--- src/rtl/btn_pkg.sv ---
// Shared types and 25 MHz timing defaults for the push-button debouncer.
package btn_pkg;

    typedef enum logic [2:0] {
        ZERO  = 3'd0,
        WAIT1 = 3'd1,
        ONE   = 3'd2,
        HOLD  = 3'd3,
        WAIT0 = 3'd4
    } state_t;

    // 20 ms, 0.5 s and 0.1 s at 25 MHz
    localparam int DEF_STABLE_CYCLES = 500000;
    localparam int DEF_HOLD_CYCLES   = 12500000;
    localparam int DEF_REPEAT_CYCLES = 2500000;
    localparam int DEF_CNT_W         = 24;

endpackage

--- src/rtl/sync_2ff.sv ---
// Two-flop synchronizer for one asynchronous level input; clears to 0 on reset.
module sync_2ff (
    input  logic clk,
    input  logic rst_n,
    input  logic d,
    output logic q
);

    logic meta_q, meta_d;
    logic sync_q, sync_d;

    always_comb begin
        meta_d = d;
        sync_d = meta_q;
    end

    always_ff @(posedge clk or negedge rst_n) begin
        if (!rst_n) begin
            meta_q <= 1'b0;
            sync_q <= 1'b0;
        end else begin
            meta_q <= meta_d;
            sync_q <= sync_d;
        end
    end

    assign q = sync_q;

endmodule

--- src/rtl/btn_debounce.sv ---
// Debounces one raw button into a registered level plus one-cycle press,
// repeat and release ticks, using a single shared timing counter.
module btn_debounce
    import btn_pkg::*;
#(
    parameter int STABLE_CYCLES = DEF_STABLE_CYCLES,
    parameter int HOLD_CYCLES   = DEF_HOLD_CYCLES,
    parameter int REPEAT_CYCLES = DEF_REPEAT_CYCLES,
    parameter bit REPEAT_EN     = 1'b0,
    parameter int CNT_W         = DEF_CNT_W
) (
    input  logic clk,
    input  logic reset,
    input  logic raw,
    output logic q,
    output logic db_clk,
    output logic db_rel
);

    localparam logic [CNT_W-1:0] STABLE_LAST = CNT_W'(STABLE_CYCLES - 1);
    localparam logic [CNT_W-1:0] HOLD_LAST   = CNT_W'(HOLD_CYCLES - 1);
    localparam logic [CNT_W-1:0] REPEAT_LAST = CNT_W'(REPEAT_CYCLES - 1);
    localparam logic [CNT_W-1:0] CNT_ONE     = CNT_W'(1);

    logic s;

    state_t           state_q, state_d;
    logic [CNT_W-1:0] cnt_q, cnt_d;
    logic             q_q, q_d;
    logic             db_clk_q, db_clk_d;
    logic             db_rel_q, db_rel_d;

    sync_2ff u_sync (
        .clk   (clk),
        .rst_n (reset),
        .d     (raw),
        .q     (s)
    );

    // Every terminal count clears the counter, so it never needs to wrap.
    always_comb begin
        state_d  = state_q;
        cnt_d    = cnt_q;
        db_clk_d = 1'b0;
        db_rel_d = 1'b0;
        q_d      = 1'b0;

        case (state_q)
            ZERO: begin
                cnt_d = '0;
                if (s) begin
                    state_d = WAIT1;
                end
            end
            WAIT1: begin
                if (!s) begin
                    state_d = ZERO;
                    cnt_d   = '0;
                end else if (cnt_q == STABLE_LAST) begin
                    state_d  = ONE;
                    db_clk_d = 1'b1;
                    cnt_d    = '0;
                end else begin
                    cnt_d = cnt_q + CNT_ONE;
                end
            end
            ONE: begin
                if (!s) begin
                    state_d = WAIT0;
                    cnt_d   = '0;
                end else if (REPEAT_EN) begin
                    if (cnt_q == HOLD_LAST) begin
                        state_d  = HOLD;
                        db_clk_d = 1'b1;
                        cnt_d    = '0;
                    end else begin
                        cnt_d = cnt_q + CNT_ONE;
                    end
                end else begin
                    cnt_d = '0;
                end
            end
            HOLD: begin
                if (!s) begin
                    state_d = WAIT0;
                    cnt_d   = '0;
                end else if (cnt_q == REPEAT_LAST) begin
                    db_clk_d = 1'b1;
                    cnt_d    = '0;
                end else begin
                    cnt_d = cnt_q + CNT_ONE;
                end
            end
            WAIT0: begin
                if (s) begin
                    // Bounce back to pressed restarts the hold timer silently.
                    state_d = ONE;
                    cnt_d   = '0;
                end else if (cnt_q == STABLE_LAST) begin
                    state_d  = ZERO;
                    db_rel_d = 1'b1;
                    cnt_d    = '0;
                end else begin
                    cnt_d = cnt_q + CNT_ONE;
                end
            end
            default: begin
                state_d = ZERO;
                cnt_d   = '0;
            end
        endcase

        case (state_d)
            ONE, HOLD, WAIT0: q_d = 1'b1;
            default:          q_d = 1'b0;
        endcase
    end

    always_ff @(posedge clk or negedge reset) begin
        if (!reset) begin
            state_q  <= ZERO;
            cnt_q    <= '0;
            q_q      <= 1'b0;
            db_clk_q <= 1'b0;
            db_rel_q <= 1'b0;
        end else begin
            state_q  <= state_d;
            cnt_q    <= cnt_d;
            q_q      <= q_d;
            db_clk_q <= db_clk_d;
            db_rel_q <= db_rel_d;
        end
    end

    assign q      = q_q;
    assign db_clk = db_clk_q;
    assign db_rel = db_rel_q;

endmodule

--- config.mk ---
export PLATFORM = asap7
export DESIGN_NAME = btn_debounce
export DESIGN_NICKNAME = d
export VERILOG_FILES = /design/src/rtl/btn_pkg.sv /design/src/rtl/sync_2ff.sv /design/src/rtl/btn_debounce.sv
export SDC_FILE = /design/constraint.sdc
export NUM_CORES = 1
export LEC_CHECK = 0
export ABC_AREA = 1
export BUFFER_PORTS_ARGS = -buffer_cell BUFx2_ASAP7_75t_R
export CAP_MARGIN = 20
export CELL_PAD_IN_SITES_DETAIL_PLACEMENT = 1
export CELL_PAD_IN_SITES_GLOBAL_PLACEMENT = 1
export CORE_UTILIZATION = 45
export CORNER = BC
export DETAILED_ROUTE_END_ITERATION = 10
export PLACE_DENSITY_LB_ADDON = 0.1
export SETUP_SLACK_MARGIN = 15.0
export SLEW_MARGIN = 20
export SYNTH_ARGS = -nofsm -noshare
export SYNTH_HDL_FRONTEND = slang
export SYNTH_SLANG_ARGS = --single-unit
--- constraint.sdc ---
# times in ps, capacitances in fF
create_clock -name clk -period 470 [get_ports clk]
set_clock_uncertainty 5 [all_clocks]
set_input_delay 47 -clock clk [delete_from_list [all_inputs] [get_ports clk]]
set_output_delay 47 -clock clk [all_outputs]
set_load 2 [all_outputs]
==> summary.txt, run 1 <==
CLOCKING
------------------------------------------------------------------------------------------
Clock tree from TritonCTS                                                             done
CTS HTree Levels                                                                         2
Clock edge transition at the registers on the reported setup and hold paths          28 ps
CTS Sinks                                                                               32
Number of instances resized during post-cts repair                                       0
Clk buf depth                                                                            2
Master cell of the clock root buffer                                                 BUFx2
Later-pin clock latency in the skew report                                           39 ps
Number of buffers added by the clock tree synthesis step                                 5

CRITICAL PATH
------------------------------------------------------------------------------------------
WP data required                                                                    491 ps
Cells traversed along the worst timing path                                   NOR2x2 > NAND2x2 > INVx3 > AND2x4 > NAND3x1 > AND2x4 > AOI21x1 > BUFx6f > BUFx3 > NOR2x2
Endpoint kind of the worst setup timing path                                     flip-flop
Longest individual stage delay on the worst path                                     57 ps
Nature of the critical path startpoint                                           flip-flop
Maximum fanout encountered on the critical timing path                                  13
Slowest cell on the critical path                                              DFFASRHQNx1
Start-to-end type of the worst setup path                                     flip-flop to flip-flop
Data arrival time at the worst-slack endpoint                                       310 ps
Setup slack on the worst flop-to-flop path                                          180 ps

CELLS AND AREA
------------------------------------------------------------------------------------------
Layout cell share with drive strength beyond 1                                       28.2%
Final std cells w/o fill                                                               310
Diodes inserted                                                                          0
Final cell area excluding filler cells                                            33.9 µm²
Footprint of the flip-flops and latches                                           12.1 µm²
Fillers                                                                                449
Post-Route Utilization                                                               53.4%
NumNets Final                                                                          254
Area of the multi-input gates                                                     16.1 µm²
Area growth, synth to finish                                                         12.8%

SYNTHESIS
------------------------------------------------------------------------------------------
Post-synth design cell area                                                       30.1 µm²
Main area contributors after synthesis                                        DFFASRHQNx1 40%, NOR2x2 11%, NOR2x1 10%
Leading cell type by number of instances after synthesis                            NOR2x1
Synth area leader                                                              DFFASRHQNx1
#FFs+latches synth                                                                      32
Number of distinct standard cells referenced by the synthesized netlist                 23
Synth top cells by count                                                      36 x NOR2x1, 32 x DFFASRHQNx1, 26 x NAND2x1
Total of warnings raised by yosys                                                        1
Fraction of the yosys area taken by sequential cells                                 40.3%
Synthesized area per cell                                                        0.145 µm²
Cell count after synthesis                                                             207
Top FF cell, synth                                                             DFFASRHQNx1
Fraction of post-synthesis cell area in the top cell type by area                    40.3%
Proportion of register bits with asynchronous set or reset after synthesis            100%

DIE
------------------------------------------------------------------------------------------
Placeable core region                                                             63.4 µm²
Starting utilization of the core area                                                47.4%
I/O pin total                                                                            6
Chip Height                                                                        10.2 µm
DIE AREA                                                                           103 µm²
Placement row count                                                                     29
Die Width                                                                          10.2 µm

STA
------------------------------------------------------------------------------------------
WHS                                                                                10.3 ps
Final max-slew violation count                                                           0
Post-layout worst setup margin                                                      180 ps
Slew of the pin with the lowest slew margin                                         106 ps
Setup_tns                                                                             0 ps
Final-report setup violation count                                                       0
Final number of hold-violating endpoints                                                 0
Relative max-transition margin                                                       66.9%
Period utilization                                                                   61.6%
Unrepaired setup endpoints after global routing                                      false
Post-layout min period                                                              290 ps
Max Fclk                                                                          3.45 GHz

GLOBAL ROUTE
------------------------------------------------------------------------------------------
Overall global routing resource usage                                                5.91%
Pin count of the biggest net entering global routing                                    33
Number of global-route vias before repair                                             1680
Wire length of the first global-routing pass                                        756 µm
Total congestion overflow after global routing                                           0

PWR
------------------------------------------------------------------------------------------
Total power density per cell area                                              3950 nW/µm²
Peak supply drop                                                                   1.25 mV
Leakage dissipation                                                                15.0 nW
Total power draw                                                                  0.134 mW

ROUTING
------------------------------------------------------------------------------------------
Total vias in the final route                                                         1642
Pre-antenna DRT Iters                                                                    3
Routed Antenna Nets                                                                      0
Count of routing violations after the opening detailed-route iteration                  17
Routed Wire Length                                                                  436 µm
Via-to-Cell Ratio                                                                     5.30
Detail-routed net length per standard cell                                         1.41 µm
Final routed DRC violation total                                                         0

PLACE
------------------------------------------------------------------------------------------
Total placed instance area                                                        33.2 µm²
RD Place Congestion                                                                  0.525
Placed wire-length estimate after detailed placement                                341 µm
Placed cells                                                                           301
Pre-CTS WS                                                                          185 ps
# port buffers                                                                           5

STATUS
------------------------------------------------------------------------------------------
Result of the run                                                             complete, no violations

WORST HOLD PATH
------------------------------------------------------------------------------------------
Worst hold-check path type                                                    input port to flip-flop

JOB
------------------------------------------------------------------------------------------
Number of maximum-capacitance violations                                                 0

==> report_power, final <==
part	total, mW	switching [mW]	internal [mW]
logic	0.0134	0.0103	0.00304
registers	0.0596	0.00126	0.0584
clock network	0.0608	0.0417	0.0191
==> cells in the final DEF, fill, tap and decap left out <==
cell type and n:
NOR2x1 36, DFFASRHQNx1 32, TIEHIx1 32, NAND2x1 26
INVx1 25, NOR2x2 22, BUFx2 11, AND2x2 9
AND3x1 8, XNOR2x2 8, XOR2x2 8, NAND3x1 5
OAI21x1 5, AOI21x1 4, AO21x1 4, INVx3 2
AND2x4 2, AND4x1 2, NOR3x1 2, INVx4 2
NAND2x2 1, INVx2 1, OA21x2 1, OA211x2 1
INVx5 1, BUFx6f 1, BUFx3 1
==> cells by family after synthesis <==
group / after synthesis / synth area share, %
simple gates: 113 / 39.5
compound gates: 15 / 5.38
flops: 32 / 40.3
xor+xnor: 16 / 8.54
buf+inv: 30 / 6.06
other cells: 1 / 0.145
==> critical path, delay by kind of cell (launching register included) <==
kind	cells	cell delay, ps
compound gates	1	29
buf+inv	3	73
flops	1	57
simple gates	6	102
==> path summary, 6_finish.rpt <==
kind                               start             to  cells past startpoint
max in group asynchronous          reset      cnt_q[22]                      1
min in group asynchronous          reset       cnt_q[3]                      1
max                             cnt_q[0]      cnt_q[14]                     10
min reg2reg                u_sync.meta_q       u_sync.q                      1
min                                  raw  u_sync.meta_q                      2
max reg2reg                     cnt_q[0]      cnt_q[14]                     10
==> repair_timing <==
action                                 in CTS  in global routing
setup buffers                               0                  0
endpoints found under the hold margin       1                  0
hold buffers                                1                  0
==> registers in the layout (all words and copies together) (netlist names) <==
| name | cells |
|---|---|
| u_sync.meta_q | 1 |
| u_sync.q | 1 |
| db_rel | 1 |
| db_clk | 1 |
| q | 1 |
| state_q | 3 |
| cnt_q | 24 |
==> per-layer routing <==
layer,wire length (µm),vias to the layer above,GRT usage (%),share of wire [%]
M6,0,0,0,0
M2,179,922,13.1,41
M7,0,-,0,0
M3,229,31,12.6,53
M4,19,9,1.33,4.4
M5,8,0,1.68,1.8
M1,-,680,-,-
==> layout make-up <==
class	instances	share of cell area (%)
Timing Repair Buffer	8	1.98
Clock inverter	3	0.817
Tap cell	58	4.99
Tie cell	32	4.13
Multi-Input combinational cell	144	47.4
Sequential cell	32	35.8
Inverter	28	3.83
Clock buffer	5	1.08
Power figures use the tool's default switching activity.
==> inputs of run 2 (changes only) <==
Settings changed: ABC_AREA 1 to 0.
Clock period 470 ps to 240 ps, I/O delays scaled along.
==> run 2 against run 1 <==
- core utilization increased by 4.4 points
- synthesized cell count fell by 22%
- largest power group unchanged
- via count grew 13%
- critical path depth shrank 5
==> summary.txt, run 2 <==
STATUS
------------------------------------------------------------------------------------------
Result of the run                                                             complete, no violations

SYNTHESIS
------------------------------------------------------------------------------------------
Synthesized area per cell                                                        0.155 µm²
Synth top cells by count                                                      32 x DFFASRHQNx1, 17 x INVx1, 15 x OA211x2, 15 x OA21x2, 10 x OAI21x1
Fraction of post-synthesis cell area in the top cell type by area                    48.5%
Number of distinct standard cells referenced by the synthesized netlist                 27
Main area contributors after synthesis                                        DFFASRHQNx1 48%, OA211x2 7.0%, OA21x2 6.1%
Post-synth design cell area                                                       25.0 µm²
Proportion of register bits with asynchronous set or reset after synthesis            100%
Cell count after synthesis                                                             161
Leading cell type by number of instances after synthesis                       DFFASRHQNx1
Top FF cell, synth                                                             DFFASRHQNx1
#FFs+latches synth                                                                      32
Fraction of the yosys area taken by sequential cells                                 48.5%
Synth area leader                                                              DFFASRHQNx1
Total of warnings raised by yosys                                                        1

STA
------------------------------------------------------------------------------------------
Final number of hold-violating endpoints                                                 0
Slew of the pin with the lowest slew margin                                         105 ps
Final-report setup violation count                                                       0
Final max-slew violation count                                                           0
Post-layout min period                                                              225 ps
Post-layout worst setup margin                                                     15.4 ps
Relative max-transition margin                                                       67.1%
Unrepaired setup endpoints after global routing                                       true
Max Fclk                                                                          4.45 GHz
Period utilization                                                                   93.6%

CELLS AND AREA
------------------------------------------------------------------------------------------
Layout cell share with drive strength beyond 1                                       42.5%
Post-Route Utilization                                                               57.8%
Largest register FFs                                                                    24
Register with the most flip-flops                                                    cnt_q
Largest registers ranked by flip-flop count                                   cnt_q: 24 flops, state_q: 3 flops
Most frequent cells in the layout                                             32 x DFFASRHQNx1, 32 x TIEHIx1, 23 x BUFx3, 17 x INVx1, 16 x OA21x2
Area growth, synth to finish                                                         24.5%
Final std cells w/o fill                                                               280
Diodes inserted                                                                          0
Final cell area excluding filler cells                                            31.2 µm²
NumNets Final                                                                          228

ROUTING
------------------------------------------------------------------------------------------
Total vias in the final route                                                         1861
Count of routing violations after the opening detailed-route iteration                  33
Sum of M3 wire segment lengths after detailed routing                               292 µm
Pre-antenna DRT Iters                                                                    4
Final routed DRC violation total                                                         0
Via-to-Cell Ratio                                                                     6.65
Routed Wire Length                                                                  521 µm
Routed Antenna Nets                                                                      0
M4 WL                                                                                30 µm
Detail-routed net length per standard cell                                         1.86 µm
Routed length on M2                                                                 193 µm

DIE
------------------------------------------------------------------------------------------
Chip Height                                                                        9.46 µm
Placeable core region                                                             53.9 µm²
Placement row count                                                                     27
DIE AREA                                                                          89.5 µm²
I/O pin total                                                                            6
Starting utilization of the core area                                                46.4%
Die Width                                                                          9.46 µm

PLACE
------------------------------------------------------------------------------------------
Placed wire-length estimate after detailed placement                                363 µm
# port buffers                                                                           5
Pre-CTS WS                                                                         6.05 ps
RD Place Congestion                                                                  0.568
Total placed instance area                                                        29.2 µm²
Placed cells                                                                           261

PWR
------------------------------------------------------------------------------------------
Leakage dissipation                                                                17.4 nW
Relative contribution of the clock network to total power                            56.2%
Reg power frac                                                                       37.3%
Fraction of power spent switching nets                                               28.1%
Share of total power in combinational logic                                           6.5%
Total power draw                                                                  0.310 mW
Internal Pwr Total                                                                0.223 mW
Total power density per cell area                                              9950 nW/µm²
Peak supply drop                                                                   2.51 mV
Net switching power of the design                                                0.0872 mW

GLOBAL ROUTE
------------------------------------------------------------------------------------------
Overall global routing resource usage                                                7.42%
Number of global-route vias before repair                                             1775
Total congestion overflow after global routing                                           0
Pin count of the biggest net entering global routing                                    33
Wire length of the first global-routing pass                                        837 µm

CRITICAL PATH
------------------------------------------------------------------------------------------
Top cell by count, worst path                                                        OR5x1
Data arrival time at the worst-slack endpoint                                       245 ps
Cells traversed along the worst timing path                                   OR5x1 > OR4x2 > OR5x1 > XOR2x2 > OA21x2
WP data required                                                                    260 ps
Endpoint kind of the worst setup timing path                                     flip-flop
Setup slack on the worst flop-to-flop path                                           15 ps
Nature of the critical path startpoint                                           flip-flop
Critical register-to-register path endpoint                                      cnt_q[20]
Startpoint of the worst register-to-register path                                 cnt_q[2]
Worst reg2reg path depth                                                                 5
Slowest cell on the critical path                                              DFFASRHQNx1
Start-to-end type of the worst setup path                                     flip-flop to flip-flop
Maximum fanout encountered on the critical timing path                                   7
Longest individual stage delay on the worst path                                     47 ps

CLOCKING
------------------------------------------------------------------------------------------
Number of buffers added by the clock tree synthesis step                                 5
Clock tree from TritonCTS                                                             done
Later-pin clock latency in the skew report                                           38 ps
Master cell of the clock root buffer                                                 BUFx2
CTS HTree Levels                                                                         2
Clk buf depth                                                                            2
Clock edge transition at the registers on the reported setup and hold paths          24 ps
CTS Sinks                                                                               32

WORST HOLD PATH
------------------------------------------------------------------------------------------
Worst hold-check path type                                                    input port to async pin

JOB
------------------------------------------------------------------------------------------
Number of maximum-capacitance violations                                                 0

-- run 2: power groups by stage --
stage               combinational, mW  clock [mW]  sequential (mW)
finish                         0.0201       0.174            0.116
global route                   0.0213       0.181            0.116
CTS                            0.0195       0.174            0.116
detailed placement             0.0184           0            0.120
global placement               0.0182           0            0.120
floorplan                      0.0111           0            0.120
-- run 2: area by class of cell --
cell class,count,area [µm²]
Tie cell,32,1.40
Sequential cell,32,12.1
Inverter,17,0.744
Fill cell,396,22.8
Timing Repair Buffer,32,2.67
Clock buffer,8,1.01
Tap cell,54,1.57
Multi-Input combinational cell,105,11.6
-- run 2: per-stage QoR --
step | hold slack (ps) | TNS, ps
4_1_cts | 0.864 | 0
2_1_floorplan | 2.10 | -1.02
3_5_place_dp | 20.2 | 0
5_1_grt | 8.49 | 0
6_report | 6.54 | 0
3_3_place_gp | 20.1 | 0
-- run 2: worst max-delay path: cells and delay by family, from the launching register on --
kind	cells	cell delay [ps]
XOR/XNOR	1	26
AND/OR/NAND/NOR	3	118
AO/OA/AOI/OAI	1	15
flip-flops	1	47
-- run 2: worst max-delay path by stage --
stage / from / endpoint / slack, ps
floorplan: cnt_q[0] / cnt_q[20] / -1
global placement: cnt_q[8] / cnt_q[20] / 10
detailed placement: cnt_q[8] / cnt_q[20] / 6
CTS: cnt_q[8] / cnt_q[20] / 15
global route: cnt_q[12] / cnt_q[20] / 13
finish: cnt_q[2] / cnt_q[20] / 15
-- run 2: metal layers --
layer	vias to the layer above	GRT usage (%)	share of wire [%]
M1	682	-	-
M2	1091	15.1	37
M3	79	16.9	56
M4	9	2.08	5.8
M5	0	1.69	0.96
M6	0	0	0
M7	-	0	0
-- run 2: repair_timing --
action,CTS,global route
setup buffers,3,3
setup endpoints to repair,6,16
gates resized for setup,1,1
pin swaps,1,6
hold buffers,3,1
hold endpoints to repair,26,1
cloned,0,1
-- run 2: cell families after synthesis --
logic type | after synthesis | share of synthesized area (%)
simple gates | 54 | 22.0
compound gates | 41 | 18.2
flops | 32 | 48.5
buf+inv | 24 | 5.36
xor+xnor | 9 | 5.77
other cells | 1 | 0.175
==> inputs of run 3 (changes only) <==
Settings changed: CELL_PAD_IN_SITES_DETAIL_PLACEMENT 1 to 0, REMOVE_ABC_BUFFERS set to 1.
==> run 3 against run 2 <==
- non-clock buffer count stayed put
- clock power shrank 20%
- final cell count stayed put
- sequential share of layout area is 0.20 points higher
- via count decreased by 1.7%
- core utilization shrank 0.30 points
- die area did not move
- critical endpoint unchanged
- highest routed layer unchanged
==> summary.txt, run 3 (synthesis results as in run 2) <==
ROUTING
------------------------------------------------------------------------------------------
Pre-antenna DRT Iters                                                                    4
Detail-routed net length per standard cell                                         1.73 µm
Routed Antenna Nets                                                                      0
Routed Wire Length                                                                  483 µm
Final routed DRC violation total                                                         0
Count of routing violations after the opening detailed-route iteration                  37
Via-to-Cell Ratio                                                                     6.53
Total vias in the final route                                                         1829

DIE
------------------------------------------------------------------------------------------
Placeable core region                                                             53.9 µm²
Die Width                                                                          9.46 µm
I/O pin total                                                                            6
Placement row count                                                                     27
Chip Height                                                                        9.46 µm
Starting utilization of the core area                                                46.4%
DIE AREA                                                                          89.5 µm²

STA
------------------------------------------------------------------------------------------
Max Fclk                                                                          4.49 GHz
Slew of the pin with the lowest slew margin                                         102 ps
Final max-slew violation count                                                           0
Final number of hold-violating endpoints                                                 0
Setup_tns                                                                             0 ps
Relative max-transition margin                                                       68.1%
Final-report setup violation count                                                       0
Post-layout min period                                                              223 ps
Post-layout worst setup margin                                                     17.1 ps
Period utilization                                                                   92.9%
WHS                                                                                7.43 ps
Unrepaired setup endpoints after global routing                                       true

PWR
------------------------------------------------------------------------------------------
Total power density per cell area                                              8870 nW/µm²
Fraction of power spent switching nets                                               31.8%
Share of total power in combinational logic                                           7.2%
Internal Pwr Total                                                                0.188 mW
Reg power frac                                                                       42.1%
Net switching power of the design                                                0.0873 mW
Peak supply drop                                                                   2.61 mV
Relative contribution of the clock network to total power                            50.7%
Total power draw                                                                  0.275 mW
Leakage dissipation                                                                17.3 nW

PLACE
------------------------------------------------------------------------------------------
# port buffers                                                                           5
RD Place Congestion                                                                  0.598
Placed wire-length estimate after detailed placement                                321 µm
Total placed instance area                                                        29.3 µm²
Pre-CTS WS                                                                         15.8 ps
Placed cells                                                                           261

JOB
------------------------------------------------------------------------------------------
Number of maximum-capacitance violations                                                 0

GLOBAL ROUTE
------------------------------------------------------------------------------------------
Overall global routing resource usage                                                6.72%
Pin count of the biggest net entering global routing                                    33
Number of global-route vias before repair                                             1684
Total congestion overflow after global routing                                           0
Wire length of the first global-routing pass                                        760 µm

CELLS AND AREA
------------------------------------------------------------------------------------------
Fillers                                                                                293
Final std cells w/o fill                                                               280
Most frequent cells in the layout                                             32 x DFFASRHQNx1, 32 x TIEHIx1, 22 x BUFx3, 17 x INVx1, 16 x OA21x2
Post-Route Utilization                                                               57.5%
NumNets Final                                                                          228
Largest registers ranked by flip-flop count                                   cnt_q: 24 flops, state_q: 3 flops
Area growth, synth to finish                                                         23.9%
Diodes inserted                                                                          0
Largest register FFs                                                                    24
Register with the most flip-flops                                                    cnt_q
Layout cell share with drive strength beyond 1                                       42.5%
Final cell area excluding filler cells                                            31.0 µm²

CLOCKING
------------------------------------------------------------------------------------------
Clk buf depth                                                                            2
Later-pin clock latency in the skew report                                           38 ps
Number of buffers added by the clock tree synthesis step                                 5
Master cell of the clock root buffer                                                 BUFx2
Clock edge transition at the registers on the reported setup and hold paths          24 ps
Clock tree from TritonCTS                                                             done
CTS HTree Levels                                                                         2
CTS Sinks                                                                               32

CRITICAL PATH
------------------------------------------------------------------------------------------
WP data required                                                                    260 ps
Cell type group with the largest total delay on the critical path             simple AND/OR/NAND/NOR gates
Launching instance or port of the critical path                                   cnt_q[0]
Top cell by count, worst path                                                        OR5x1
Longest individual stage delay on the worst path                                     46 ps
Start-to-end type of the worst setup path                                     flip-flop to flip-flop
Critical register-to-register path endpoint                                      cnt_q[20]
Maximum fanout encountered on the critical timing path                                   7
Data arrival time at the worst-slack endpoint                                       243 ps
Worst reg2reg path depth                                                                 5
Setup slack on the worst flop-to-flop path                                           17 ps
Cells traversed along the worst timing path                                   OR5x1 > OR4x2 > OR5x1 > XOR2x2 > OA21x2
Crit path buf inv count                                                                  0
Endpoint kind of the worst setup timing path                                     flip-flop
Slowest cell on the critical path                                              DFFASRHQNx1
Startpoint of the worst register-to-register path                                 cnt_q[0]
Nature of the critical path startpoint                                           flip-flop

WORST HOLD PATH
------------------------------------------------------------------------------------------
Worst hold-check path type                                                    input port to async pin

STATUS
------------------------------------------------------------------------------------------
Result of the run                                                             complete, no violations

[run 3: cell types whose count changed in the layout (fill, tap and decap cells not counted)]
cell / change
INVx3: +1
BUFx6f: +1
BUFx3: -1
BUFx12: -2
BUFx8: +1
[run 3: layer usage]
layer / vias to the layer above / GRT usage (%) / wire length, µm
M1: 682 / - / -
M2: 1071 / 15.1 / 198
M3: 69 / 13.8 / 254
M4: 7 / 2.04 / 24
M5: 0 / 1.74 / 6
M6: 0 / 0 / 0
M7: - / 0 / 0
[run 3: worst register-to-register path, delay by kind of cell, from the launching register on]
family,cells,stage delay [ps]
AO/OA/AOI/OAI,1,15
flip-flops,1,46
XOR/XNOR,1,26
AND/OR/NAND/NOR,3,118
[run 3: area by class of cell]
type / count / area, µm² / area share, %
clock inverter: 1 / 0.0729 / 0.235
multi-input combinational: 105 / 11.6 / 37.6
tap: 54 / 1.57 / 5.08
inverter: 17 / 0.744 / 2.40
timing repair buffer: 32 / 2.73 / 8.79
sequential: 32 / 12.1 / 39.1
tie: 32 / 1.40 / 4.51
clock buffer: 7 / 0.714 / 2.30
[run 3: worst max path at each step]
stage	to	slack, ps	cells past startpoint
final	cnt_q[20]	17	5
after global routing	cnt_q[20]	14	5
after CTS	cnt_q[20]	17	5
after detailed placement	cnt_q[12]	16	6
after global placement	cnt_q[20]	18	5
after floorplan	cnt_q[20]	-7	5
[run 3: repair_timing]
| action | CTS | global route |
|---|---|---|
| setup buffers | 1 | 5 |
| hold buffers | 3 | 1 |
| gates resized for setup | 1 | 1 |
| endpoints found under the hold margin | 33 | 1 |
| setup endpoints to repair | 2 | 14 |
| pin swaps | 0 | 5 |
| cloned | 0 | 1 |
[run 3: power groups by stage]
| stage | registers (mW) | logic, mW | clock network (mW) |
|---|---|---|---|
| final | 0.116 | 0.0198 | 0.140 |
| after global routing | 0.116 | 0.0211 | 0.147 |
| after CTS | 0.116 | 0.0193 | 0.141 |
| after detailed placement | 0.120 | 0.0182 | 0 |
| after global placement | 0.120 | 0.0181 | 0 |
| after floorplan | 0.120 | 0.0104 | 0 |
